## src/rtl/oled_cmd_sequencer.sv

```systemverilog
// Programmable SSD1331 command-sequence engine: plays typed table entries (CMD/DATA/DELAY/END)
// from base_addr as a valid/ready byte stream. Define OLED_SEQ_DELAY_EN to enable timed DELAY entries.
module oled_cmd_sequencer #(
  parameter int DATA_WIDTH = 8,
  parameter int DEPTH      = 64,
  parameter int DELAY_UNIT = 100000,
  localparam int ADDR_W    = $clog2(DEPTH)
) (
  input  logic                  clk,
  input  logic                  rst_n,
  input  logic                  start,
  input  logic [ADDR_W-1:0]     base_addr,
  input  logic                  wr_en,
  input  logic [ADDR_W-1:0]     wr_addr,
  input  logic [DATA_WIDTH+1:0] wr_data,
  output logic                  m_valid,
  input  logic                  m_ready,
  output logic [DATA_WIDTH-1:0] m_data,
  output logic                  m_dc,
  output logic                  busy,
  output logic                  done,
  output logic                  err
);

  localparam logic [1:0] KIND_CMD   = 2'b00;
  localparam logic [1:0] KIND_DATA  = 2'b01;
  localparam logic [1:0] KIND_DELAY = 2'b10;
  localparam logic [1:0] KIND_END   = 2'b11;
  localparam logic [ADDR_W-1:0] LAST_ADDR = ADDR_W'(DEPTH - 1);

  typedef enum logic [2:0] {
    IDLE  = 3'd0,
    FETCH = 3'd1,
    SEND  = 3'd2,
`ifdef OLED_SEQ_DELAY_EN
    WAIT  = 3'd3,
`endif
    DONE  = 3'd4
  } state_t;

  state_t                  state_reg, state_next;
  logic [ADDR_W-1:0]       ptr_reg, ptr_next;
  logic                    m_valid_reg, m_valid_next;
  logic [DATA_WIDTH-1:0]   m_data_reg, m_data_next;
  logic                    m_dc_reg, m_dc_next;
  logic                    err_reg, err_next;
  logic                    advance;

  logic [DATA_WIDTH+1:0]   table_mem [DEPTH];
  logic [DATA_WIDTH+1:0]   entry;
  logic [1:0]              entry_kind;
  logic [DATA_WIDTH-1:0]   entry_payload;
  logic                    wr_ok;

  assign entry         = table_mem[ptr_reg];
  assign entry_kind    = entry[DATA_WIDTH+1:DATA_WIDTH];
  assign entry_payload = entry[DATA_WIDTH-1:0];
  assign wr_ok         = rst_n && wr_en && (state_reg == IDLE);

`ifdef OLED_SEQ_DELAY_EN
  // Counter sized for the largest payload times DELAY_UNIT, so the product never truncates.
  localparam longint MAX_CNT = ((longint'(1) << DATA_WIDTH) - 1) * longint'(DELAY_UNIT);
  localparam int     CNT_W   = $clog2(MAX_CNT + 1);
  logic [CNT_W-1:0] cnt_reg, cnt_next, delay_cycles;
  assign delay_cycles = CNT_W'(entry_payload) * CNT_W'(DELAY_UNIT);
`endif

  // Table contents survive reset, except entry 0 which becomes END (empty sequence).
  always_ff @(posedge clk) begin
    if (wr_ok) table_mem[wr_addr] <= wr_data;
    if (!rst_n) table_mem[0] <= {KIND_END, {DATA_WIDTH{1'b0}}};
  end

  always_ff @(posedge clk) begin
    if (!rst_n) begin
      state_reg   <= IDLE;
      ptr_reg     <= '0;
      m_valid_reg <= 1'b0;
      m_data_reg  <= '0;
      m_dc_reg    <= 1'b0;
      err_reg     <= 1'b0;
`ifdef OLED_SEQ_DELAY_EN
      cnt_reg     <= '0;
`endif
    end else begin
      state_reg   <= state_next;
      ptr_reg     <= ptr_next;
      m_valid_reg <= m_valid_next;
      m_data_reg  <= m_data_next;
      m_dc_reg    <= m_dc_next;
      err_reg     <= err_next;
`ifdef OLED_SEQ_DELAY_EN
      cnt_reg     <= cnt_next;
`endif
    end
  end

  always_comb begin
    state_next   = state_reg;
    ptr_next     = ptr_reg;
    m_valid_next = m_valid_reg;
    m_data_next  = m_data_reg;
    m_dc_next    = m_dc_reg;
    err_next     = err_reg;
    advance      = 1'b0;
`ifdef OLED_SEQ_DELAY_EN
    cnt_next     = cnt_reg;
`endif
    case (state_reg)
      IDLE: begin
        if (start) begin
          ptr_next   = base_addr;
          err_next   = 1'b0;
          state_next = FETCH;
        end
      end
      FETCH: begin
        case (entry_kind)
          KIND_CMD, KIND_DATA: begin
            m_data_next  = entry_payload;
            m_dc_next    = entry_kind[0];
            m_valid_next = 1'b1;
            state_next   = SEND;
          end
          KIND_DELAY: begin
`ifdef OLED_SEQ_DELAY_EN
            if (delay_cycles == '0) begin
              advance = 1'b1;
            end else begin
              cnt_next   = delay_cycles;
              state_next = WAIT;
            end
`else
            advance = 1'b1;
`endif
          end
          default: state_next = DONE;
        endcase
      end
      SEND: begin
        if (m_ready) begin
          m_valid_next = 1'b0;
          advance      = 1'b1;
        end
      end
`ifdef OLED_SEQ_DELAY_EN
      WAIT: begin
        if (cnt_reg == CNT_W'(1)) begin
          cnt_next = '0;
          advance  = 1'b1;
        end else begin
          cnt_next = cnt_reg - CNT_W'(1);
        end
      end
`endif
      DONE:    state_next = IDLE;
      default: state_next = IDLE;
    endcase

    // Running off the last entry is an error rather than a wrap-around.
    if (advance) begin
      if (ptr_reg == LAST_ADDR) begin
        err_next   = 1'b1;
        state_next = DONE;
      end else begin
        ptr_next   = ptr_reg + ADDR_W'(1);
        state_next = FETCH;
      end
    end
  end

  assign m_valid = m_valid_reg;
  assign m_data  = m_data_reg;
  assign m_dc    = m_dc_reg;
  assign err     = err_reg;
  assign done    = (state_reg == DONE);
`ifdef OLED_SEQ_DELAY_EN
  assign busy    = (state_reg == FETCH) || (state_reg == SEND) || (state_reg == WAIT);
`else
  assign busy    = (state_reg == FETCH) || (state_reg == SEND);
`endif

endmodule

```

## config.mk

```make
export PLATFORM = asap7
export DESIGN_NAME = oled_cmd_sequencer
export DESIGN_NICKNAME = d
export VERILOG_FILES = /design/src/rtl/oled_cmd_sequencer.sv
export SDC_FILE = /design/constraint.sdc
export NUM_CORES = 1
export LEC_CHECK = 0
export ABC_CLOCK_PERIOD_IN_PS = 530
export BUFFER_PORTS_ARGS = -buffer_cell BUFx2_ASAP7_75t_R
export CAP_MARGIN = 40
export CORE_MARGIN = 2
export CORE_UTILIZATION = 25
export CORNER = WC
export DETAILED_ROUTE_END_ITERATION = 8
export PLACE_DENSITY_LB_ADDON = 0.1
export SLEW_MARGIN = 20
export SYNTH_ARGS = -nofsm -noshare
export SYNTH_HDL_FRONTEND = slang
export SYNTH_SLANG_ARGS = --single-unit
```

## constraint.sdc

```tcl
# times in ps, capacitances in fF
create_clock -name clk -period 530 [get_ports clk]
set_clock_uncertainty 20 [all_clocks]
set_input_delay 0 -clock clk [delete_from_list [all_inputs] [get_ports clk]]
set_output_delay 0 -clock clk [all_outputs]
set_load 0.5 [all_outputs]
```

Word level (Yosys, flattened, before mapping)
Memories as Yosys holds them, arrays and structs flattened. A register that Yosys moved wholly into a read port is not among the register bits.
Cells that the tools add are included.
{ "totals": {"ff_bits": 20, "mem_bits_rw": 640, "input_bits": 27, "output_inout_bits": 13, "elab_cells": 56, "n_memories": 1} }
{ "mem_list": {"columns": ["memory", "depth", "width", "rd", "rd_ports_with_merged_regs", "write_ports", "line", "text"], "rows": [
  ["table_mem", 64, 10, 1, 1, 1, "49", "logic [DATA_WIDTH+1:0] table_mem [DEPTH];"]
]} }
{ "op_classes": {"add_sub_neg": 1, "n_eq_ne": 11, "n_mux": 26, "reduce_logical": 11} }
{ "ops": {"columns": ["operator", "n"], "rows": [
  ["2-to-1 mux 6 bit", 6],
  ["2-to-1 mux 1 bit", 12],
  ["2-to-1 mux 10 bit", 1],
  ["OR reduction 10 bit", 1],
  ["2-to-1 mux 3 bit", 3],
  ["one-hot mux 3 bit (3 select lines)", 1],
  ["adder 6 x 1 -> 6 bit, second input constant", 1],
  ["equality test 6 bit, second input constant", 1],
  ["inequality test 3 bit, second input constant", 2],
  ["one-hot mux 3 bit (2 select lines)", 1],
  ["AND reduction 3 bit", 2],
  ["inequality test 2 bit, second input constant", 2],
  ["one-hot mux 1 bit (2 select lines)", 2],
  ["equality test 3 x 1 -> 1 bit, second input constant", 1],
  ["equality test 3 x 2 -> 1 bit, second input constant", 1],
  ["equality test 3 bit, second input constant", 1],
  ["zero test 3 bit", 1],
  ["equality test 2 x 1 -> 1 bit, second input constant", 1],
  ["equality test 2 bit, second input constant", 1],
  ["logical AND 1 bit", 2],
  ["zero test 2 bit", 1],
  ["inequality test 2 x 1 -> 1 bit, second input constant", 1],
  ["AND reduction 2 bit", 1],
  ["nonzero test 2 bit", 1],
  ["2 further kinds", 2]
]} }

Depth between registers and ports, before layout
Gate-level depths: netlist of the first run.
{ "depth": {"ltp_word": 5, "mapped_depth": 13, "depth_no_buf": 9} }

Worst setup path before layout of the first run
OpenSTA, ideal clock, no wires.
{ "synth_timing": {"path_kind": "reg2reg", "start": "register ptr_reg[1]", "end": "register ptr_reg[5]", "t_arrival_ps": 558.5, "path_slack_ps": -76.1, "path_stages_with_launch": 12, "path_cell_list": "DFFHQNx1 > BUFx3 > NOR2x1 > OA211x2 > AOI211x1 > AO21x1 > AO221x1 > AO221x2 > NAND2x2 > AO221x1 > OA211x2 > BUFx2"} }
{ "synth_between": {"elab_chain_cells": 3, "elab_cells_between_ends": 4, "classes_between": "add/sub (1); eq/ne (1); mux (2)"} }
{ "synth_lines": {"columns": ["element", "line", "text"], "rows": [
  ["from (decl)", "42", "logic [ADDR_W-1:0] ptr_reg, ptr_next;"],
  ["from (signal assigned)", "87", "ptr_reg <= ptr_next;"],
  ["adder 6 x 1 -> 6 bit / equality test 6 bit (equally long branches)", "166, 162", null],
  ["2-to-1 mux 6 bit *", "162", "if (ptr_reg == LAST_ADDR) begin"],
  ["2-to-1 mux 6 bit *", "161", "if (advance) begin"]
]} }
Mark *: on every way between the ends. The rest lies on a longest branch, timed or not.
A chain may end at the register's enable or synchronous reset.

Worst setup path in the final report of the first run
{ "layout_timing": {"start": "register ptr_reg[1]", "end": "register err_reg, in the netlist err"} }
{ "layout_between": {"elab_chain_cells": 3} }
{ "layout_lines": {"columns": ["element", "line", "text"], "rows": [
  ["equality test 6 bit", "162", null],
  ["2-to-1 mux 1 bit", "162", null],
  ["2-to-1 mux 1 bit", "161", null],
  ["to (signal assigned)", "91", "err_reg <= err_next;"],
  ["to (decl)", "46", "logic err_reg, err_next;"]
]} }
No other way between the ends.

==> qor.yml, run 1 <==
finish:
  final_util: 0.2815
  drive_gt1_frac: 0.3003
  layout_commonest_cell: "DFFHQNx1"
  diodes: 0
  final_nets: 3927
  layout_common_cells: "655 x DFFHQNx1, 570 x AO21x1, 511 x NAND2x1, 316 x INVx1, 309 x AND3x1"
  syn2layout_area_growth_pct: 11.66
  largest_reg_flops: 640
  final_cells: 4329
clocking:
  htreeDepth: 2
  root_buffer: "BUFx16f"
  cts_buffer_depth: 3
  cts_tree: "done"
  clk_pin_slew_ps: 22
  cts.sinks: 660
  cts_made_buffers: 43
  clock_latency_ps: 125
floorplan:
  die_area_mm2: 0.002204
  rows: 158
  initial_core_util: 0.2521
  coreArea_mm2: 0.001829
  dieWidth_um: 46.95
  die_h_um: 46.95
  ios: 40
job:
  drv_cap: 0
grt:
  grt_usage: 0.07293
  first_global_vias: 28680
  gr-total-overflow: 0
  grt_max_degree: 65
  grt_pass1_wl_mm: 19.58
critical_path:
  critPathLaunchType: "flip-flop"
  worstReg2RegStart: "ptr_reg[1]$_SDFF_PN0_"
  worst-r2r-setup-slack_ps: -122
  cp.required_ps: 610
  arrival_ps: 732
  worstPathMaxFanout: 6
  r2r_cells: 11
  critPathKind: "reg -> reg"
  end_kind: "flip-flop"
  rr_endpoint: "err$_SDFF_PN0_"
hold_path:
  hp-class: "in -> reg"
  worstHoldPathCells: 5
  min_to: "table_mem[30][4]$_DFFE_PP_"
  hp-start: "wr_data[4]"
place:
  portBuffers: 39
  place_congestion: 0.5657
  dp_slack_ps: -127.7
  hpwl_mm: 9.427
  dp.cells: 4182
route:
  drc: 0
  drtPass1Iterations: 4
  via_per_inst: 7.665
  post_drt_wl_per_cell_um: 3.228
  drtIter0Drc: 842
  final_antenna_net_count: 0
  vias: 33180
  drt_wl_total_mm: 13.97
synth:
  synth-seq-cells: 660
  ys_warn_count: 1
  syn_inst: 3767
  synth.distinct_cells: 33
  yosysSeqAreaShare: 0.4174
  netlist_area_um2: 461.1
  synth_fp_nets: 3794
  syn_avg_cell_area_um2: 0.1224
outcome:
  status: "finished with violations"
  violations: "negative setup slack"
sta:
  setup_viol_count_final: 20
  rsz0062_at_grt: "yes"
  period_needed_ps: 652.2
  fmax_mhz: 1533
  slew_headroom: 0.3772
  fin_crit_sh: 1.230
  tightest_slew_ps: 199.3
  finalHoldViolCount: 0
  setup_tns_ps: -2030
  drv_slew: 0
  holdWs_ps: 14.46
  finalWorstSetupSlack_ps: -122.2
power:
  ir_worst_vdd_mv: 2.413
  p_leak_nw: 7021
  powerDensity_mw_per_mm2: 6706
power by group:
part	total, mW	switching, mW	internal [mW]
sequential	1.41	0.0684	1.34
clock	1.21	0.457	0.751
combinational	0.832	0.381	0.446
total	3.45	0.907	2.54
how the worst max path moves through the flow:
stage	startpoint	to	slack, ps	cells past startpoint
6_report	ptr_reg[1]$_SDFF_PN0_	err$_SDFF_PN0_	-122	11
5_1_grt	ptr_reg[1]$_SDFF_PN0_	err$_SDFF_PN0_	-133	10
4_1_cts	ptr_reg[0]$_SDFF_PN0_	ptr_reg[4]$_SDFF_PN0_	-117	12
3_5_place_dp	ptr_reg[0]$_SDFF_PN0_	m_data[4]$_SDFFE_PN0P_	-128	11
3_3_place_gp	ptr_reg[0]$_SDFF_PN0_	m_data[3]$_SDFFE_PN0P_	-130	11
2_1_floorplan	ptr_reg[0]$_SDFF_PN0_	ptr_reg[5]$_SDFF_PN0_	-65	12
cells in the mapped netlist (all sizes together):
library cell  count  area, µm²
AO222             2     0.3499
AOI21             1     0.1166
INV             320      14.03
OA31              1     0.2187
OR3             144      12.60
OA22              1     0.1458
AO221             9      1.327
AND5              1     0.1166
OA21            252      25.72
AO32              4     0.4666
DFFHQN          660      192.5
OA211           291      33.94
AOI211            3     0.5249
BUF             356      27.28
AND4              8     0.8165
NOR2            206      18.02
AO21            573      50.13
AOI22             8      1.166
AND3            313      27.38
NAND2           514      45.02
OA33              1     0.1458
OR2              13      1.137
XOR2              1     0.1604
OAI21             9      1.050
AND2             76      6.765
critical path, cell delays in order, from the launching register on:
cell	delay [ps]
DFFHQNx3	135
BUFx6f	50
AND2x4	41
BUFx3	32
AO221x1	45
OA21x2	39
AO221x1	58
AO221x2	72
NAND2x2	32
BUFx3	36
AO32x1	35
AND2x2	31
routing by layer:
layer | track usage | routed length (µm)
M2 | 0.1869 | 6564
M6 | 0 | 0
M7 | 0 | 0
M3 | 0.1468 | 6651
M5 | 0.01018 | 254
M4 | 0.008834 | 501
per-stage QoR:
step                power (mW)  cell area [µm²]
floorplan                2.110            462.4
global placement         2.264            483.2
global route             3.559            514.8
finish                   3.453            514.8
CTS                      3.470            512.9
detailed placement       2.261            483.2
layout make-up:
type | count | area, µm²
clock inverters | 13 | 1.181
fillers | 8368 | 1314
repair buffers | 444 | 44.96
inverters | 320 | 14.17
multi-input cells | 2431 | 227.9
clock buffers | 65 | 22.45
well taps | 396 | 11.55
flip-flops and latches | 660 | 192.6
logic make-up after synthesis:
| family | count (synthesis) | synth area share |
|---|---|---|
| AND/OR/NAND/NOR | 1275 | 0.2426 |
| buffers and inverters | 676 | 0.08958 |
| AO/OA/AOI/OAI | 1155 | 0.2501 |
| flip-flops | 660 | 0.4174 |
| XOR/XNOR | 1 | 0.0003478 |
timing repair:
action / 4_1_cts / 5_1_grt
endpoints found under the hold margin: 300 / 0
pin swaps: 3 / 3
hold buffers: 64 / 0
resized for setup: 28 / 41
endpoints found under the setup margin: 20 / 174
setup buffers: 3 / 2
Note: power is estimated with default switching activity, not from simulation.
==> run 2, diff against run 1 <==
Settings changed: TNS_END_PERCENT set to 20.
==> run 2 against run 1 <==
Net effect:
- the flow still finishes with violations (negative setup slack)
- worst setup slack improved by 8.3 ps
- combinational power rose by 2%
- non-clock buffer count rose by 25
- die area did not move
- register-to-register slack improved by 8 ps
- critical path type unchanged
- largest power group unchanged
- highest routed layer unchanged
==> qor.yml, run 2 (same netlist as run 1, synthesis figures left out) <==
outcome:
  status: "finished with violations"
  violations: "negative setup slack"
hold_path:
  hp-class: "in -> reg"
job:
  drv_cap: 0
clocking:
  clk_pin_slew_ps: 24
  cts_tree: "done"
  clock_latency_ps: 122
  cts.sinks: 660
  cts_made_buffers: 43
  root_buffer: "BUFx16f"
  htreeDepth: 2
  cts_buffer_depth: 3
sta:
  rsz0062_at_grt: "yes"
  fin_crit_sh: 1.215
  finalWorstSetupSlack_ps: -113.9
  tightest_slew_ps: 235.7
  drv_slew: 0
  finalHoldViolCount: 0
  slew_headroom: 0.2635
  fmax_mhz: 1553
  holdWs_ps: 15.32
  period_needed_ps: 643.9
  setup_viol_count_final: 20
critical_path:
  crit_chain: "BUFx12f > BUFx12f > AND2x4 > AO21x1 > AO222x2 > OA21x2 > AO221x1 > AO221x2 > AO21x2 > AO32x1 > AND2x2"
  crit_slowest_cell: "DFFHQNx3"
  crit_top_cell: "BUFx12f"
  critPathKind: "reg -> reg"
  end_kind: "flip-flop"
  critPathMaxStageDelay_ps: 111
  worstPathMaxFanout: 7
  cp.required_ps: 618
  arrival_ps: 732
  critPathLaunchType: "flip-flop"
route:
  vias: 33280
  post_drt_wl_per_cell_um: 3.230
  drtIter0Drc: 559
  final_antenna_net_count: 0
  drt-m2-wl_mm: 6.574
  via_per_inst: 7.646
  drc: 0
  route.m3.wl_mm: 6.796
  drt_wl_total_mm: 14.06
  dr_wl_m4_um: 494
  drtPass1Iterations: 3
power:
  ir_worst_vdd_mv: 3.249
  powerDensity_mw_per_mm2: 6805
  p_leak_nw: 7173
finish:
  final_util: 0.2844
  syn2layout_area_growth_pct: 12.83
  final_nets: 3952
  layout_common_cells: "655 x DFFHQNx1, 570 x AO21x1, 511 x NAND2x1, 316 x INVx1, 302 x AND3x1"
  largest_reg_flops: 640
  diodes: 0
  layout_commonest_cell: "DFFHQNx1"
  drive_gt1_frac: 0.3061
place:
  hpwl_mm: 9.407
  portBuffers: 39
  place_congestion: 0.5683
floorplan:
  rows: 158
  ios: 40
  dieWidth_um: 46.95
  die_h_um: 46.95
  die_area_mm2: 0.002204
  coreArea_mm2: 0.001829
  initial_core_util: 0.2521
grt:
  grt_pass1_wl_mm: 19.63
  grt_max_degree: 65
  first_global_vias: 28730
  grt_usage: 0.07335
  gr-total-overflow: 0
## run 2: cell count changes in the layout (fill, tap and decap cells not counted), sizes merged
cell  delta
BUF     +32
INV      -9
## run 2: through the flow
| stage | std cells | instance area (µm²) | total power [mW] | setup slack (ps) | setup TNS [ps] |
|---|---|---|---|---|---|
| final | 4352 | 520.2 | 3.540 | -113.9 | -1970 |
| after detailed placement | 4207 | 485.4 | 2.267 | -128.6 | -2226 |
| after global routing | 4352 | 520.2 | 3.647 | -128.5 | -2161 |
| after CTS | 4349 | 518.5 | 3.560 | -111.9 | -1881 |
| after floorplan | 3767 | 461.2 | 2.101 | -65.45 | -907.4 |
| after global placement | 4207 | 485.4 | 2.269 | -126.7 | -2230 |
## run 2: layer usage
layer	part of all wire	global-route usage	vias up
M7	0	0	-
M3	0.48	0.1493	915
M6	0	0	0
M2	0.47	0.1874	19310
M4	0.035	0.008834	109
M5	0.014	0.008769	0
M1	-	-	12940
## run 2: repair_timing
| action | in CTS | in global routing |
|---|---|---|
| setup endpoints to repair | 193 | 123 |
| gates cloned | 5 | 0 |
| resized for setup | 57 | 34 |
| hold endpoints to repair | 209 | 0 |
| pin swaps | 11 | 20 |
| hold buffers | 58 | 0 |
| setup buffers | 3 | 3 |
## run 2: final timing paths
path / from / endpoint / slack, ps / cells after the start
max: ptr_reg[0]$_SDFF_PN0_ / ptr_reg[3]$_SDFF_PN0_ / -114 / 11
min: wr_data[6] / table_mem[26][6]$_DFFE_PP_ / 15 / 5
max reg2reg: ptr_reg[0]$_SDFF_PN0_ / ptr_reg[3]$_SDFF_PN0_ / -114 / 11
min reg2reg: table_mem[29][9]$_DFFE_PP_ / table_mem[29][9]$_DFFE_PP_ / 75 / 1
## run 2: critical path, delay by kind of cell, from the launching register on
kind | cells | cell delay (ps)
AOI/OAI and AO/OA | 7 | 357
DFF | 1 | 111
and+or+nand+nor | 2 | 58
buffers and inverters | 2 | 75
## run 2: power by group
| part | internal (mW) | total [mW] | switching (mW) |
|---|---|---|---|
| sequential | 1.34 | 1.41 | 0.0674 |
| combinational | 0.455 | 0.848 | 0.388 |
| clock | 0.830 | 1.28 | 0.450 |
| total | 2.63 | 3.54 | 0.906 |
## run 2: layout make-up
cell class                      instances  area (µm²)
Inverter                              320       14.20
Timing Repair Buffer                  469       48.49
Multi-Input combinational cell       2431       228.0
Clock inverter                          4      0.3353
Sequential cell                       660       192.6
Clock buffer                           72       25.05
Tap cell                              396       11.55
Fill cell                            8298        1309
==> run 3, diff against run 2 <==
Settings changed: CORE_UTILIZATION 25 to 47.
==> run 3 against run 2 <==
Net effect:
- the flow still finishes with violations (negative setup slack)
- sequential cell count unchanged
- combinational power shrank 4.0%
- wire length decreased by 18%
- register-to-register slack better by 3 ps
- clock power decreased by 26%
- critical path depth did not move
- first-iteration DRC count rose by 44%
- global-route usage increased by 3.4 points
- sequential power about the same
- via count rose by 0.73%
- cell area is 4.5% lower
- critical path type unchanged
- critical endpoint is now ptr_reg[2]$_SDFF_PN0_
- largest cell class unchanged
==> qor.yml, run 3 (same netlist as run 1, synthesis figures left out) <==
outcome:
  status: "finished with violations"
  violations: "negative setup slack"
place:
  place_congestion: 0.5761
  hpwl_mm: 7.679
  dp_slack_ps: -109.0
  portBuffers: 39
finish:
  n_fill_cell: 5003
  layout_commonest_cell: "DFFHQNx1"
  diodes: 0
  final_util: 0.5119
  drive_gt1_frac: 0.2872
  largest_reg_flops: 640
  layout_common_cells: "656 x DFFHQNx1, 571 x AO21x1, 512 x NAND2x1, 316 x INVx1, 311 x AND3x1"
  final_nets: 3866
  syn2layout_area_growth_pct: 7.788
route:
  post_drt_wl_per_cell_um: 2.759
  drc: 0
  drtIter0Drc: 805
  drt_wl_total_mm: 11.47
  vias: 33520
  drtPass1Iterations: 4
  via_per_inst: 8.065
  final_antenna_net_count: 0
grt:
  gr-total-overflow: 0
  grt_usage: 0.1072
  first_global_vias: 29210
  grt_max_degree: 65
  grt_pass1_wl_mm: 16.91
floorplan:
  coreArea_um2: 970.8
  rows: 115
  die_h_um: 35.32
  ios: 40
  initial_core_util: 0.4749
  dieWidth_um: 35.32
  die_area_mm2: 0.001248
critical_path:
  rr_endpoint: "ptr_reg[2]$_SDFF_PN0_"
  worstPathMaxFanout: 10
  end_kind: "flip-flop"
  cp.required_ps: 632
  critPathLaunchType: "flip-flop"
  worstReg2RegStart: "ptr_reg[1]$_SDFF_PN0_"
  critPathKind: "reg -> reg"
  worst-r2r-setup-slack_ps: -110
  r2r_cells: 11
  arrival_ps: 742
power:
  p_leak_nw: 6552
  ir_worst_vdd_mv: 3.062
  powerDensity_mw_per_mm2: 6388
  finalPower_mw: 3.175
sta:
  holdWs_ps: 11.13
  period_needed_ps: 640.5
  finalWorstSetupSlack_ps: -110.5
  rsz0062_at_grt: "yes"
  setup_tns_ps: -1776
  setup_viol_count_final: 20
  drv_slew: 0
  tightest_slew_ps: 223.1
  finalHoldViolCount: 0
  fmax_mhz: 1561
  slew_headroom: 0.3027
  fin_crit_sh: 1.208
clocking:
  htreeDepth: 2
  cts_buffer_depth: 3
  root_buffer: "BUFx8"
  cts_tree: "done"
  cts_made_buffers: 40
  clk_pin_slew_ps: 24
  clock_latency_ps: 147
  cts.sinks: 660
hold_path:
  worstHoldPathCells: 6
  min_to: "table_mem[1][9]$_DFFE_PP_"
  hp-class: "in -> reg"
  hp-start: "wr_addr[5]"
job:
  drv_cap: 0
run 3: changes by cell type in the layout (fill, tap and decap cells not counted), sizes merged:
| cell | previous run | this run |
|---|---|---|
| BUF | 541 | 453 |
run 3: per-layer routing:
layer  up-vias  GRT usage  wire length (µm)
M1       12770          -                 -
M5           0    0.01619               190
M7           -          0                 0
M2       18790     0.2667              4683
M4         108    0.01726              1016
M3        1852     0.2194              5576
M6           0          0                 0
run 3: repair_timing:
item,in CTS,in global routing
resized for setup,30,21
gates cloned,2,0
endpoints found under the hold margin,585,0
setup buffers,4,0
pin swaps,8,0
setup endpoints to repair,21,60
hold buffers,72,0
run 3: how the worst max path moves through the flow:
stage                               start               endpoint  slack, ps  cells past startpoint
global placement    ptr_reg[0]$_SDFF_PN0_  ptr_reg[5]$_SDFF_PN0_       -109                     10
floorplan           ptr_reg[0]$_SDFF_PN0_  ptr_reg[5]$_SDFF_PN0_        -65                     12
finish              ptr_reg[1]$_SDFF_PN0_  ptr_reg[2]$_SDFF_PN0_       -110                     11
global route        ptr_reg[0]$_SDFF_PN0_  ptr_reg[5]$_SDFF_PN0_       -112                     11
CTS                 ptr_reg[1]$_SDFF_PN0_  ptr_reg[3]$_SDFF_PN0_        -94                     11
detailed placement  ptr_reg[0]$_SDFF_PN0_  ptr_reg[5]$_SDFF_PN0_       -109                      9
run 3: where the power goes:
group | switching [mW] | internal, mW
registers | 0.0683 | 1.34
clock network | 0.417 | 0.532
logic | 0.371 | 0.439
run 3: stage by stage:
step / cell area (µm²) / cells
2_1_floorplan: 461.2 / 3767
3_3_place_gp: 471.2 / 4007
3_5_place_dp: 471.2 / 4007
4_1_cts: 496.1 / 4156
5_1_grt: 497.0 / 4156
6_report: 497.0 / 4156
run 3: area by class of cell:
class	count	area, µm²	share of cell area
multi-input combinational	2431	227.5	0.4577
sequential	660	192.6	0.3874
timing repair buffer	386	36.79	0.07402
clock buffer	67	17.18	0.03456
inverter	320	14.14	0.02846
tap	288	8.398	0.01690
clock inverter	4	0.4374	0.0008801
run 3: worst max-delay path: stages, from the launching register on:
cell and delay, ps:
DFFHQNx3 115, BUFx3 43, INVx4 14, BUFx6f 34
OA211x2 57, OA21x2 40, OAI21x1 25, AO221x1 69
AO221x2 69, AO21x1 50, AND3x1 45, OA21x2 34
